$ cat config.mk
export PLATFORM = asap7
export DESIGN_NAME = lv_bist_sched
export DESIGN_NICKNAME = d
export VERILOG_FILES = /design/src/rtl/lv_bist_sched.sv
export SDC_FILE = /design/constraint.sdc
export NUM_CORES = 1
export LEC_CHECK = 0
export CORE_ASPECT_RATIO = 0.7
export CORE_UTILIZATION = 62
export CORNER = WC
export CTS_CLUSTER_SIZE = 16
export DETAILED_ROUTE_END_ITERATION = 16
export DONT_BUFFER_PORTS = 1
export PLACE_DENSITY = 0.87
export SETUP_SLACK_MARGIN = 10.0
export SLEW_MARGIN = 20
export SYNTH_ARGS = -nofsm -noshare
export SYNTH_HDL_FRONTEND = slang
export SYNTH_SLANG_ARGS = --single-unit
$ cat constraint.sdc
# times in ps, capacitances in fF
create_clock -name i_clk -period 689 [get_ports i_clk]
set_clock_uncertainty 20 [all_clocks]
set_input_delay 137.8 -clock i_clk [delete_from_list [all_inputs] [get_ports i_clk]]
set_output_delay 137.8 -clock i_clk [all_outputs]
set_load 1 [all_outputs]
$ cat src/rtl/lv_bist_sched.sv
// Upstream scheduler for the LV logic BIST engine: settle delay, run, retry, verdict.
// Optional build macro LV_BIST_SKIP_EN adds i_bist_skip to bypass BIST with a pass verdict.
//
// state  | meaning
// IDLE   | waiting for i_pwr_ok
// DLY    | settle delay before the first attempt
// RUN    | o_bist_en high, waiting for done or watchdog
// EVAL   | one cycle to judge the latched result
// GAP    | o_bist_en low so the engine's counters clear
// DONE   | verdict held until i_pwr_ok drops
module lv_bist_sched #(
    parameter int START_DLY      = 64,
    parameter int BIST_GAP       = 4,
    parameter int BIST_RETRY_NUM = 2,
    parameter int DONE_TMO       = 120000
) (
    input  logic                                  i_clk,
    input  logic                                  i_rst,
    input  logic                                  i_pwr_ok,
`ifdef LV_BIST_SKIP_EN
    input  logic                                  i_bist_skip,
`endif
    output logic                                  o_bist_en,
    input  logic                                  i_lv_bist_done,
    input  logic                                  i_owt_bist_rult,
    input  logic                                  i_scan_reg_bist_rult,
    input  logic                                  i_hv_intb_bist_rult,
    output logic                                  o_bist_busy,
    output logic                                  o_bist_pass,
    output logic                                  o_bist_fail,
    output logic                                  o_bist_cmplt,
    output logic [2:0]                            o_bist_rult,
    output logic                                  o_bist_tmo,
    output logic [$clog2(BIST_RETRY_NUM+2)-1:0]   o_bist_try_cnt
);
    localparam int TW     = $clog2(BIST_RETRY_NUM + 2);
    localparam int CMAX_A = (START_DLY > BIST_GAP) ? START_DLY : BIST_GAP;
    localparam int CMAX   = (CMAX_A > DONE_TMO) ? CMAX_A : DONE_TMO;
    localparam int CW     = $clog2(CMAX + 1);

    typedef enum logic [2:0] {S_IDLE, S_DLY, S_RUN, S_EVAL, S_GAP, S_DONE} state_t;

    state_t          state_q, state_d;
    logic [CW-1:0]   cnt_q, cnt_d;
    logic [TW-1:0]   try_q, try_d;
    logic            en_q, en_d;
    logic            busy_q, busy_d;
    logic            pass_q, pass_d;
    logic            fail_q, fail_d;
    logic            cmplt_q, cmplt_d;
    logic [2:0]      rult_q, rult_d;
    logic            tmo_q, tmo_d;

    // One counter serves the DLY, RUN-watchdog and GAP timers; each state reloads it on entry.
    always_comb begin
        state_d = state_q;
        cnt_d   = cnt_q;
        try_d   = try_q;
        en_d    = en_q;
        pass_d  = pass_q;
        fail_d  = fail_q;
        rult_d  = rult_q;
        tmo_d   = tmo_q;

        case (state_q)
            S_IDLE: begin
                if (i_pwr_ok) begin
                    cnt_d  = '0;
                    try_d  = '0;
                    tmo_d  = 1'b0;
                    pass_d = 1'b0;
                    fail_d = 1'b0;
                    rult_d = 3'b000;
                    state_d = S_DLY;
`ifdef LV_BIST_SKIP_EN
                    if (i_bist_skip) begin
                        pass_d  = 1'b1;
                        rult_d  = 3'b111;
                        state_d = S_DONE;
                    end
`endif
                end
            end
            S_DLY: begin
                if (cnt_q == CW'(START_DLY - 1)) begin
                    state_d = S_RUN;
                    en_d    = 1'b1;
                    try_d   = TW'(1);
                    cnt_d   = '0;
                end else begin
                    cnt_d = cnt_q + CW'(1);
                end
            end
            S_RUN: begin
                if (i_lv_bist_done) begin
                    state_d = S_EVAL;
                    rult_d  = {i_hv_intb_bist_rult, i_scan_reg_bist_rult, i_owt_bist_rult};
                    tmo_d   = 1'b0;
                    en_d    = 1'b0;
                end else if (cnt_q == CW'(DONE_TMO - 1)) begin
                    state_d = S_EVAL;
                    rult_d  = 3'b000;
                    tmo_d   = 1'b1;
                    en_d    = 1'b0;
                end else begin
                    cnt_d = cnt_q + CW'(1);
                end
            end
            S_EVAL: begin
                if (&rult_q) begin
                    state_d = S_DONE;
                    pass_d  = 1'b1;
                end else if (try_q <= TW'(BIST_RETRY_NUM)) begin
                    state_d = S_GAP;
                    cnt_d   = '0;
                end else begin
                    state_d = S_DONE;
                    fail_d  = 1'b1;
                end
            end
            S_GAP: begin
                if (cnt_q == CW'(BIST_GAP - 1)) begin
                    state_d = S_RUN;
                    en_d    = 1'b1;
                    try_d   = try_q + TW'(1);
                    cnt_d   = '0;
                end else begin
                    cnt_d = cnt_q + CW'(1);
                end
            end
            S_DONE: ;
            default: state_d = S_IDLE;
        endcase

        // Losing the supply abandons whatever is in flight, without a completion pulse.
        if (!i_pwr_ok && (state_q != S_IDLE)) begin
            state_d = S_IDLE;
            cnt_d   = '0;
            try_d   = '0;
            en_d    = 1'b0;
            pass_d  = 1'b0;
            fail_d  = 1'b0;
            rult_d  = 3'b000;
            tmo_d   = 1'b0;
        end

        busy_d  = (state_d == S_DLY) || (state_d == S_RUN) ||
                  (state_d == S_EVAL) || (state_d == S_GAP);
        cmplt_d = (state_d == S_DONE) && (state_q != S_DONE);
    end

    always_ff @(posedge i_clk) begin
        if (i_rst) begin
            state_q <= S_IDLE;
            cnt_q   <= '0;
            try_q   <= '0;
            en_q    <= 1'b0;
            busy_q  <= 1'b0;
            pass_q  <= 1'b0;
            fail_q  <= 1'b0;
            cmplt_q <= 1'b0;
            rult_q  <= 3'b000;
            tmo_q   <= 1'b0;
        end else begin
            state_q <= state_d;
            cnt_q   <= cnt_d;
            try_q   <= try_d;
            en_q    <= en_d;
            busy_q  <= busy_d;
            pass_q  <= pass_d;
            fail_q  <= fail_d;
            cmplt_q <= cmplt_d;
            rult_q  <= rult_d;
            tmo_q   <= tmo_d;
        end
    end

    assign o_bist_en      = en_q;
    assign o_bist_busy    = busy_q;
    assign o_bist_pass    = pass_q;
    assign o_bist_fail    = fail_q;
    assign o_bist_cmplt   = cmplt_q;
    assign o_bist_rult    = rult_q;
    assign o_bist_tmo     = tmo_q;
    assign o_bist_try_cnt = try_q;

endmodule

; ---- Yosys cells after proc, flatten, opt, wreduce, memory -nomap -nowiden
; Cells that the tools add are included.
[op_classes]
add_sub_neg = 2
n_lt_le_gt_ge = 1
eq_ne = 24
muxes = 39
n_reduce_logical = 21
[op_table]
columns = op, n
row1 = 2-to-1 mux 17 bit, 7
row2 = one-hot mux 17 bit (5 select lines), 1
row3 = 2-to-1 mux 3 bit, 9
row4 = inequality test 2 bit (second input constant), 9
row5 = one-hot mux 3 bit (6 select lines), 1
row6 = adder 17 x 1 -> 17 bit (second input constant), 1
row7 = equality test 17 bit (second input constant), 1
row8 = equality test 17 x 2 -> 1 bit (second input constant), 1
row9 = equality test 17 x 6 -> 1 bit (second input constant), 1
row10 = equality test 3 x 2 -> 1 bit (second input constant), 4
row11 = equality test 3 bit (second input constant), 4
row12 = 2-to-1 mux 1 bit, 12
row13 = AND reduction 4 bit, 3
row14 = AND reduction 3 bit, 3
row15 = nonzero test 3 bit, 3
row16 = equality test 3 x 1 -> 1 bit (second input constant), 2
row17 = 2-to-1 mux 2 bit, 3
row18 = inequality test 3 bit (second input constant), 2
row19 = one-hot mux 1 bit (2 select lines), 3
row20 = one-hot mux 2 bit (3 select lines), 1
row21 = one-hot mux 3 bit (2 select lines), 1
row22 = AND reduction 6 bit, 1
row23 = nonzero test 5 bit, 1
row24 = nonzero test 2 bit, 2
row25 = 8 further kinds, 11
[totals]
register_bits = 31
in_bits = 7
output_inout_bits = 11
elab_cells = 97

; ---- Depth between registers and ports, before layout
; Gate-level depths: netlist (run 1).
[depth]
word_depth = 9
depth_mapped = 8
mapped_depth_nobuf = 6

; ---- Worst setup path before layout (run 1)
; No wires, ideal clock.
[synth_path]
path_type = register to register
startpoint = reg cnt_q[3]
endpoint = reg cnt_q[16]
setup_time_ps = 29.2
t_arrival_ps = 491.7
required_time_ps = 639.8
slack_ps = 148.1
path_stages_with_launch = 7
path_buffers = 0
synth_period_minus_slack_ps = 540.9
cell_sequence = DFFHQNx1 -> OR5x2 -> OR4x1 -> OR4x1 -> OR4x1 -> OAI21x1 -> AND3x2
[synth_between]
elab_chain_len = 4
elab_cells_between_ends = 11
classes_between = add/sub (1) / eq/ne (4) / mux (5) / reduce/logical (1)
[synth_rtl]
columns = element, line_no
row1 = from (decl), 44  ; logic [CW-1:0] cnt_q, cnt_d;
row2 = from (signal assigned), 166  ; cnt_q <= cnt_d;
row3 = adder 17 x 1 -> 17 bit, "91, 106, 128"
row4 = 2-to-1 mux 17 bit, 100  ; end else if (cnt_q == CW'(DONE_TMO - 1)) begin
row5 = 2-to-1 mux 17 bit, 95  ; if (i_lv_bist_done) begin
row6 = one-hot mux 17 bit (5 select lines), 65  ; case (state_q)
; Several ways; a longest one is shown, not always the timed one. The select of a mux whose other input is x is not followed.
; A chain may end at the register's enable or synchronous reset.

; ---- Final worst setup path (run 1)
[layout_path]
startpoint = reg cnt_q[1]
endpoint = reg cnt_q[16]
; The elaborated chain is that of the path after synthesis.

==> out/results.tsv, run 1 <==
stage	metric	value	unit
run_status	run status	completed	
routing	DRT iter0 DRCs	61	
logic_synthesis	YS warnings	1	
routing	M3 routed wirelength	196	µm
global_route	largest net degree at the start of global routing	17	
critical_path	Critical Path AT	597	ps
layout	Register Area	9.04	µm²
routing	M2 WL	165	µm
critical_path	Data required, critical path	721	ps
layout	commonest non-fill, non-tap cell in the layout	DFFHQNx1	
power_and_ir_drop	Comb pwr share	11.9	%
power_and_ir_drop	Lkg Pwr	309	nW
cts	clock sinks	31	
layout	layout overhead on the synthesized area	2.10	%
placed_design	Place WS	129	ps
power_and_ir_drop	cell-internal power	52.8	µW
floorplanning	die extent in y	7.31	µm
cts	post-cts hold buffer count	0	
logic_synthesis	area share of fa/ha/maj cells after synthesis	0	%
logic_synthesis	synthesized cell area	25.0	µm²
cts	buffer count from post-CTS setup fixing	0	
timing	RSZ-0062 raised after global routing	false	
logic_synthesis	compound-gate portion of the synthesized area	21.1	%
critical_path	Setup crit end kind	register	
logic_synthesis	Syn Area/Cell	0.128	µm²
cts	Clock Path Buffers	2	
timing	post-layout minimum cycle time	564	ps
cts	worst-skew pair later-pin latency	74	ps
routing	M4 WL	57	µm
floorplanning	I/O pin cnt	18	
floorplanning	Core Region	38.8	µm²
cts	CTS tree	built	
cts	Root Driver	BUFx2	
timing	Slew Viols, Final	0	
job	max cap viols	0	
critical_path	Crit Path Max Fanout	6	
global_route	first-pass GRT wire length	719	µm
routing	final WL	431	µm
power_and_ir_drop	sw power	18.5	µW
floorplanning	Core Rows	19	
layout	most frequent cells in the layout	31 x DFFHQNx1, 19 x INVx1, 15 x AND2x2	
power_and_ir_drop	Reg power frac	60.8	%
routing	number of vias per cell	7.40	
timing	Tightest Pin Transition	139	ps
cts	# H-tree levels	2	
logic_synthesis	sequential share of the synthesized area	36.2	%
power_and_ir_drop	Worst VDD drop	0.859	mV
timing	Rel. slew slack	56.7	%
timing	period utilisation layout	81.9	%
power_and_ir_drop	P per Cell Area	2810	nW/µm²
worst_hold_path	worst hold path type	in -> reg	
logic_synthesis	register bit total from synthesis	31	
layout	layout cell share with drive strength beyond 1	23.4	%
critical_path	origin of the worst setup path	cnt_q[1]	
placed_design	post-DP HPWL	337	µm
timing	Final Hold Viols	0	
global_route	vias in the first global route	1580	
floorplanning	die width	9.59	µm
routing	WL/cell	1.91	µm
routing	drt pass-1 iters	4	
logic_synthesis	largest family of logic cells by synthesized area	simple AND/OR/NAND/NOR gates	
timing	Fmax	1.77	GHz
routing	DR vias	1672	
placed_design	Final Wtd Congestion	0.560	
layout	fillers	212	
cts	Clock Pin Slew Worst Setup and Hold Paths	42	ps
logic_synthesis	Syn Nets	203	
logic_synthesis	Simple-Gate Fraction of Synth Area	32.8	%
critical_path	Setup crit start kind	register	
critical_path	reg2reg start	cnt_q[1]	
power_and_ir_drop	sw frac	25.8	%
cts	TritonCTS buffer count	5	
logic_synthesis	post-synthesis share of cell area spent on xor and xnor gates	2.57	%
layout	Nets	196	
floorplanning	DIE AREA	70.1	µm²
logic_synthesis	synth unique cells	33	
routing	DRC	0	
logic_synthesis	Cells after Synth	196	
layout	Multi-input gate area	14.1	µm²
global_route	Overflow after GRT	0	
critical_path	worst setup path class	reg -> reg	
global_route	GR Util All Layers	8.44	%
cts	post-CTS resize count	0	
floorplanning	initial core utilization	64.5	%
worst_hold_path	Hold Startpoint	i_pwr_ok	
power_and_ir_drop	clock share of power	27.3	%
routing	Routed Antenna Nets	0	
placed_design	IO Port Bufs	0	
timing	Setup TNS Final	0	ps
layout	Diodes inserted	0	
timing	final setup margin	125	ps
timing	endpoints failing setup	0	
[synthesized netlist by cell type]
master	instances	area, µm²
XNOR2x2	2	0.321
OAI21x1	12	1.40
OA211x2	5	0.583
OR5x2	1	0.131
AND3x1	11	0.962
DFFHQNx1	31	9.04
AOI211x1	2	0.350
AND2x2	15	1.31
NOR2x1	12	1.05
NAND3x1	4	0.642
OR4x1	5	0.510
OR4x2	1	0.117
INVx1	19	0.831
OR2x4	1	0.117
AO32x1	5	0.583
XOR2x2	2	0.321
AO22x1	1	0.131
OR2x2	1	0.0875
OR3x1	11	0.962
AND4x2	1	0.117
AO21x1	5	0.437
AND5x1	3	0.350
AND4x1	6	0.612
OA31x2	1	0.219
OAI22x1	1	0.146
AOI21x1	5	0.583
AO31x2	1	0.233
NOR3x1	1	0.160
OR5x1	3	0.350
NAND2x1	7	0.612
BUFx2	14	1.02
AND3x2	1	0.102
OA21x2	6	0.612
[power by group through the flow]
stage,sequential (mW),combinational [mW],clock [mW]
floorplan,0.0450,0.00847,0
finish,0.0436,0.00851,0.0196
CTS,0.0436,0.00855,0.0197
global route,0.0436,0.00901,0.0211
global placement,0.0453,0.00836,0
detailed placement,0.0453,0.00851,0
[worst paths after layout]
check,endpoint,slack [ps],cells after the start
setup / recovery,cnt_q[16],125,6
hold / removal,o_bist_busy,44,1
setup reg to reg,cnt_q[16],125,6
hold reg to reg,o_bist_en,65,1
[critical path, cell delays in order (launching register included)]
cell,delay (ps)
DFFHQNx1,105
OR5x2,105
OR4x1,80
OR4x1,76
OR4x1,86
OAI21x1,26
AND3x2,45
[state kept, by name, summed over array words and instances, names as in the netlist]
| register | flops |
|---|---|
| o_bist_cmplt | 1 |
| o_bist_busy | 1 |
| cnt_q | 17 |
| o_bist_pass | 1 |
| o_bist_rult | 3 |
| o_bist_tmo | 1 |
| o_bist_fail | 1 |
| o_bist_try_cnt | 2 |
| o_bist_en | 1 |
| state_q | 3 |
[area by class of cell]
type | instances | share of cell area, %
flip-flops and latches | 31 | 35.4
inverters | 19 | 3.26
multi-input cells | 132 | 55.3
well taps | 38 | 4.34
clock buffers | 6 | 1.71
[per-layer routing]
| metal | part of all wire [%] | global-route usage (%) | vias to the layer above |
|---|---|---|---|
| M1 | - | - | 678 |
| M4 | 13 | 3.79 | 17 |
| M5 | 2.6 | 2.79 | 0 |
| M2 | 38 | 19.4 | 874 |
| M7 | 0 | 0 | - |
| M3 | 45 | 15.5 | 103 |
| M6 | 0 | 0 | 0 |
[cells by family (layout without fill, tap and decap cells)]
group / count (synthesis) / in the layout
AO/OA/AOI/OAI: 44 / 44
XOR/XNOR: 4 / 4
buffers and inverters: 33 / 25
AND/OR/NAND/NOR: 84 / 84
flip-flops: 31 / 31
[stage by stage]
stage | hold WS [ps] | total power, mW | instance area, µm² | std cells | util, %
2_1_floorplan | 62.3 | 0.0534 | 25.0 | 196 | -
3_3_place_gp | 64.6 | 0.0537 | 25.1 | 220 | 64.7
3_5_place_dp | 66.9 | 0.0538 | 25.1 | 220 | 64.7
4_1_cts | 42.5 | 0.0718 | 25.5 | 226 | 65.8
5_1_grt | 37.7 | 0.0738 | 25.5 | 226 | 65.8
6_report | 43.6 | 0.0716 | 25.5 | 226 | 65.8
No activity file was read; power rests on OpenSTA's default activity.
==> inputs of run 2 (changes only) <==
- ABC_AREA: default -> 1
- clock period: 689 -> 550 ps (I/O delays scaled with it)
==> run 2 against run 1 <==
Via count rose by 35%. Die area grew 28%. Synthesized area grew 38%. Cell count increased by 49%. Clock-buffer cell count is 2 higher. Largest power group unchanged. Highest routed layer unchanged. Synthesized cell count up 44%. Critical path type unchanged. Sequential power is 30% higher. Sequential share of layout area is 10 points lower. Non-clock buffer count grew 12.
==> out/results.tsv, run 2 <==
stage	metric	value	unit	change
critical_path	Crit Path Max Fanout	7		+1
timing	Slew Viols, Final	0		unchanged
timing	Final Hold Viols	0		unchanged
placed_design	IO Port Bufs	0		unchanged
logic_synthesis	Syn Area/Cell	0.122	µm²	-4.2%
timing	period utilisation layout	93.7	%	+12 points
routing	number of vias per cell	6.69		-9.5%
routing	DRT iter0 DRCs	33		-46%
critical_path	Setup crit start kind	register		
global_route	first-pass GRT wire length	959	µm	+33%
logic_synthesis	Synth Flop Type	DFFHQNx1		
floorplanning	DIE AREA	89.9	µm²	+28%
floorplanning	Core Rows	22		+3
worst_hold_path	Hold Crit Depth	2		+1
timing	Fmax	1.94	GHz	+9.5%
power_and_ir_drop	cell-internal power	75.9	µW	+44%
layout	most frequent cells in the layout	39 x INVx1, 35 x NOR2x1, 33 x NAND2x1		
logic_synthesis	Synth async-reset ratio	0	%	unchanged
logic_synthesis	most common cell in the synthesized netlist	INVx1		
global_route	GR Util All Layers	8.41	%	-0.030 points
global_route	largest net degree at the start of global routing	12		-5
cts	Clock Path Buffers	2		unchanged
worst_hold_path	worst hold path type	in -> reg		
layout	Diodes inserted	0		unchanged
cts	post-CTS resize count	0		unchanged
layout	layout cell share with drive strength beyond 1	23.2	%	-0.20 points
routing	DR vias	2256		+35%
timing	Rel. slew slack	56.7	%	about the same
routing	Routed Antenna Nets	0		unchanged
logic_synthesis	Area contributors post-synth	DFFHQNx1 26%, NOR2x1 8.9%, NAND2x1 8.4%		
power_and_ir_drop	clock share of power	29.3	%	+2.0 points
cts	# H-tree levels	2		unchanged
logic_synthesis	sequential share of the synthesized area	26.2	%	-9.9 points
cts	worst-skew pair later-pin latency	77	ps	+3 ps
logic_synthesis	Syn Nets	289		+42%
placed_design	placed cell count	329		+50%
critical_path	Critical Path AT	565	ps	-32 ps
logic_synthesis	YS warnings	1		unchanged
logic_synthesis	Cells after Synth	282		+44%
global_route	Overflow after GRT	0		unchanged
power_and_ir_drop	Worst VDD drop	1.01	mV	+18%
timing	RSZ-0062 raised after global routing	false		
logic_synthesis	synth unique cells	32		-3.0%
floorplanning	I/O pin cnt	18		unchanged
layout	max reg flops	17		unchanged
layout	Nets	299		+53%
layout	commonest non-fill, non-tap cell in the layout	INVx1		
cts	Root Driver	BUFx2		
layout	final std cells w/o fill	337		+49%
cts	buffer count from post-CTS setup fixing	0		unchanged
placed_design	post-DP HPWL	489	µm	+45%
job	max cap viols	0		unchanged
power_and_ir_drop	sw power	32.0	µW	+73%
logic_synthesis	Synth area leader	DFFHQNx1		
cts	clock sinks	31		unchanged
critical_path	Data required, critical path	600	ps	-121 ps
floorplanning	die width	10.9	µm	+14%
routing	WL/cell	1.75	µm	-8.2%
layout	Register Area	9.04	µm²	unchanged
power_and_ir_drop	Lkg Pwr	422	nW	+37%
critical_path	Setup crit end kind	register		
floorplanning	initial core utilization	65.5	%	+1.0 points
floorplanning	Core Region	52.6	µm²	+36%
cts	Clock Pin Slew Worst Setup and Hold Paths	47	ps	+5 ps
floorplanning	die extent in y	8.24	µm	+13%
logic_synthesis	synthesized cell area	34.5	µm²	+38%
cts	post-cts hold buffer count	0		unchanged
logic_synthesis	register bit total from synthesis	31		unchanged
run_status	run status	completed		
timing	Tightest Pin Transition	139	ps	+0.161 ps
logic_synthesis	share of the synthesized area in the top cell type	26.2	%	-9.9 points
layout	layout overhead on the synthesized area	5.03	%	
timing	post-layout minimum cycle time	515	ps	-49.2 ps
critical_path	worst setup path class	reg -> reg		
power_and_ir_drop	sw frac	29.6	%	+3.8 points
routing	final WL	590	µm	+37%
timing	endpoints failing setup	0		unchanged
cts	TritonCTS buffer count	5		unchanged
logic_synthesis	commonest cells in the netlist	39 x INVx1, 35 x NOR2x1, 33 x NAND2x1		
layout	Multi-input gate area	22.2	µm²	+57%
layout	Reg with most FFs	cnt_q		
power_and_ir_drop	Reg power frac	52.2	%	-8.6 points
power_and_ir_drop	Comb pwr share	18.5	%	+6.6 points
global_route	vias in the first global route	2029		+28%
routing	M3 routed wirelength	248	µm	+27%
timing	Setup TNS Final	0	ps	unchanged
routing	M4 WL	72	µm	+26%
routing	drt pass-1 iters	2		-2
critical_path	R2R cell count	9		+3
layout	fillers	253		+19%
routing	M2 WL	257	µm	+56%
cts	CTS tree	built		
routing	DRC	0		unchanged
power_and_ir_drop	P per Cell Area	2990	nW/µm²	+6.6%
placed_design	Final Wtd Congestion	0.559		-0.16%
-- run 2: cell types whose count changed after synthesis, sizes merged, moves of 6 or more --
| cell | delta |
|---|---|
| OR4 | -6 |
| NOR3 | +8 |
| NOR2 | +31 |
| AND4 | -7 |
| NAND3 | +11 |
| INV | +24 |
| AOI21 | +19 |
| NAND2 | +31 |
-- run 2: kinds of logic (layout without fill, tap and decap cells) --
logic type / after synthesis / after routing / synth area share [%]
compound gates: 50 / 50 / 16.8
xor+xnor: 7 / 7 / 3.26
buf+inv: 52 / 63 / 9.48
flops: 31 / 31 / 26.2
simple gates: 142 / 142 / 44.2
-- run 2: power by group through the flow --
stage	combinational [mW]	sequential, mW	clock [mW]
2_1_floorplan	0.0175	0.0585	0
6_report	0.0200	0.0565	0.0318
4_1_cts	0.0200	0.0565	0.0320
3_5_place_dp	0.0199	0.0587	0
5_1_grt	0.0208	0.0566	0.0337
3_3_place_gp	0.0197	0.0586	0
-- run 2: layer usage --
layer,up-vias,part of all wire (%),GRT usage [%]
M7,-,0,0
M6,0,0,0
M5,0,2.0,2.01
M4,17,12,3.17
M3,131,42,14.3
M2,1195,44,21.6
M1,913,-,-
-- run 2: cell type report --
type / count / share of cell area (%)
multi-input cells: 199 / 61.2
flip-flops and latches: 31 / 25.0
inverters: 43 / 5.76
well taps: 44 / 3.54
repair buffers: 12 / 2.66
clock buffers: 8 / 1.85
-- run 2: critical path, stage by stage, from the launching register on --
cell      delay (ps)
DFFHQNx1         140
INVx5             33
NAND2x2           21
NOR2x1            25
NAND2x1           26
NOR2x1            20
AOI21x1           55
NAND3x2           38
OAI21x1           76
NOR3x1            50
-- run 2: per-stage QoR --
stage	setup WS, ps	util [%]	hold WS (ps)	power, mW	instance area [µm²]
6_report	34.8	68.8	18.0	0.108	36.2
5_1_grt	17.9	68.8	15.7	0.111	36.2
4_1_cts	37.7	68.8	17.9	0.109	36.2
3_5_place_dp	48.3	67.5	73.3	0.0787	35.5
3_3_place_gp	53.6	67.5	72.5	0.0784	35.5
2_1_floorplan	76.5	-	67.9	0.0759	34.5
-- run 2: path summary, 6_finish.rpt --
check / start / endpoint / slack [ps]
max: cnt_q[12] / cnt_q[15] / 35
min: i_rst / o_bist_busy / 18
max reg2reg: cnt_q[12] / cnt_q[15] / 35
min reg2reg: o_bist_try_cnt[1] / o_bist_try_cnt[1] / 73
==> inputs of run 3 (changes only) <==
--- a/config.mk
+++ b/config.mk
@@ -8,10 +8,11 @@
 export ABC_AREA = 1
 export CORE_ASPECT_RATIO = 0.7
-export CORE_UTILIZATION = 62
+export CORE_UTILIZATION = 55
 export CORNER = WC
 export CTS_CLUSTER_SIZE = 16
 export DETAILED_ROUTE_END_ITERATION = 16
 export DONT_BUFFER_PORTS = 1
-export PLACE_DENSITY = 0.87
+export HOLD_SLACK_MARGIN = 2.0
+export PLACE_DENSITY = 0.8
 export SETUP_SLACK_MARGIN = 10.0
 export SLEW_MARGIN = 20
--- a/constraint.sdc
+++ b/constraint.sdc
@@ -4,3 +4,3 @@
 set_input_delay 110 -clock i_clk [delete_from_list [all_inputs] [get_ports i_clk]]
 set_output_delay 110 -clock i_clk [all_outputs]
-set_load 1 [all_outputs]
+set_load 0.5 [all_outputs]
==> run 3 against run 2 <==
Combinational power is 2% lower. Die area is 9.9% higher. Global-route usage is 0.74 points lower. Core utilization is 9.0 points lower. Largest power group unchanged. Critical endpoint is now cnt_q[16]. Highest routed layer unchanged. Sequential share of layout area is 0.14 points lower. Sequential cell count stayed put. Critical path depth is 1 higher. Design area is 0.56% higher. Worst hold slack better by 0.25 ps. Clock-buffer cell count is 1 lower. Sequential power hardly changed.
==> out/results.tsv, run 3 (synthesis results as in run 2) <==
stage	metric	value	unit	change
power_and_ir_drop	P per Cell Area	3010	nW/µm²	+0.66%
critical_path	Data required, critical path	583	ps	-17 ps
critical_path	CP max-delay cell	DFFHQNx1		
placed_design	IO Port Bufs	0		unchanged
cts	worst-skew pair later-pin latency	77	ps	about the same
cts	post-cts hold buffer count	0		unchanged
floorplanning	initial core utilization	56.6	%	-8.9 points
timing	period utilisation layout	93.7	%	about the same
critical_path	Top cell by count, worst path	NOR2x2		
critical_path	Crit Path Max Fanout	9		+2
layout	max reg flops	17		unchanged
placed_design	Post-DP Area	35.7	µm²	+0.53%
global_route	first-pass GRT wire length	971	µm	+1.3%
job	max cap viols	0		unchanged
timing	Rel. slew slack	57.6	%	+0.91 points
layout	layout overhead on the synthesized area	5.63	%	
timing	Tightest Pin Transition	136	ps	-2.92 ps
timing	Slew Viols, Final	0		unchanged
timing	RSZ-0062 raised after global routing	false		
cts	# H-tree levels	2		unchanged
floorplanning	die width	11.5	µm	+5.0%
cts	buffer count from post-CTS setup fixing	0		unchanged
global_route	vias in the first global route	2052		+1.1%
power_and_ir_drop	Worst VDD drop	1.03	mV	+2.1%
critical_path	Setup crit start kind	register		
layout	Nets	301		+0.67%
worst_hold_path	worst hold path type	in -> reg		
cts	clock sinks	31		unchanged
timing	Fmax	1.94	GHz	about the same
cts	CTS tree	built		
global_route	GR Util All Layers	7.67	%	-0.74 points
layout	post-route cell area	36.4	µm²	+0.56%
placed_design	Place WS	46.8	ps	-1.54 ps
layout	Reg with most FFs	cnt_q		
floorplanning	I/O pin cnt	18		unchanged
cts	Clock Pin Slew Worst Setup and Hold Paths	45	ps	-2 ps
routing	DR vias	2227		-1.3%
critical_path	Critical Path AT	548	ps	-17 ps
timing	post-layout minimum cycle time	515	ps	-0.114 ps
routing	drt pass-1 iters	3		+1
cts	Root Driver	BUFx2		
timing	endpoints failing setup	0		unchanged
routing	number of vias per cell	6.51		-2.7%
timing	Setup TNS Final	0	ps	unchanged
global_route	Overflow after GRT	0		unchanged
layout	Diodes inserted	0		unchanged
critical_path	crit-path leading delay family	simple AND/OR/NAND/NOR gates		
timing	final setup margin	34.9	ps	+0.114 ps
routing	Routed Antenna Nets	0		unchanged
layout	layout cell share with drive strength beyond 1	23.5	%	+0.26 points
floorplanning	Core Rows	24		+9.1%
cts	TritonCTS buffer count	5		unchanged
routing	final WL	591	µm	+0.17%
routing	DRC	0		unchanged
critical_path	number of buffers and inverters on the critical path	3		+2
cts	post-CTS resize count	0		unchanged
layout	commonest non-fill, non-tap cell in the layout	INVx1		
cts	Clock Path Buffers	2		unchanged
floorplanning	Core Region	60.9	µm²	+16%
placed_design	post-DP HPWL	487	µm	-0.29%
routing	DRT iter0 DRCs	31		-6.1%
placed_design	Final Wtd Congestion	0.567		+1.5%
floorplanning	DIE AREA	98.8	µm²	+9.9%
global_route	largest net degree at the start of global routing	11		-1
power_and_ir_drop	Lkg Pwr	424	nW	+0.48%
critical_path	CP cell instances	INVx3, NOR2x2, NAND2x2, NOR2x2, INVx1, OAI21x1, NOR3x2, BUFx2, AOI21x1, NOR3x1		
timing	Final Hold Viols	0		unchanged
layout	most frequent cells in the layout	39 x INVx1, 35 x NOR2x1, 33 x NAND2x1		
floorplanning	die extent in y	8.62	µm	+4.7%
critical_path	slowest stage delay, CP	122	ps	-18 ps
run_status	run status	completed		
critical_path	Setup crit end kind	register		
critical_path	worst setup path class	reg -> reg		
routing	WL/cell	1.73	µm	-1.3%
## run 3: cell count changes in the layout (fill, tap and decap cells not counted)
cell | previous run | this run
BUFx2 | 16 | 18
BUFx6f | 1 | 0
BUFx4f | 2 | 1
BUFx10 | 0 | 1
## run 3: worst register-to-register path, stage delays in order, from the launching register on
cell      delay (ps)
DFFHQNx1         122
INVx3             29
NOR2x2            27
NAND2x2           44
NOR2x2            39
INVx1             26
OAI21x1           33
NOR3x2            47
BUFx2             60
AOI21x1           26
NOR3x1            21
## run 3: worst paths after layout
path	from	endpoint	slack (ps)	depth (start not counted)
hold / removal	i_rst	o_bist_busy	18	2
hold reg to reg	o_bist_try_cnt[1]	o_bist_try_cnt[1]	74	1
setup reg to reg	state_q[2]	cnt_q[16]	35	10
setup / recovery	state_q[2]	cnt_q[16]	35	10
## run 3: cell type report
class	count	area, µm²
Clock buffer	7	0.685
Fill cell	306	24.5
Inverter	43	2.08
Multi-Input combinational cell	199	22.2
Sequential cell	31	9.04
Tap cell	48	1.40
Timing Repair Buffer	14	1.04
## run 3: stage by stage
| stage | cells | power (mW) | utilization, % | hold WS [ps] |
|---|---|---|---|---|
| 2_1_floorplan | 282 | 0.0757 | - | 67.9 |
| 3_3_place_gp | 335 | 0.0781 | 58.7 | 72.7 |
| 3_5_place_dp | 335 | 0.0783 | 58.7 | 74.5 |
| 4_1_cts | 342 | 0.110 | 59.8 | 17.7 |
| 5_1_grt | 342 | 0.112 | 59.8 | 14.2 |
| 6_report | 342 | 0.110 | 59.8 | 18.3 |
## run 3: power by group
group          total [mW]  switching, mW  internal, mW  leakage, nW
Sequential         0.0565        0.00183        0.0546         80.0
Clock              0.0335         0.0178        0.0158         10.8
Combinational      0.0196         0.0118       0.00742          333
## run 3: routing by layer
layer	GRT usage (%)	vias to the layer above	routed length, µm
M5	2.28	0	19
M6	0	0	0
M4	2.19	19	70
M7	0	-	0
M1	-	916	-
M3	12.3	137	240
M2	20.9	1155	261
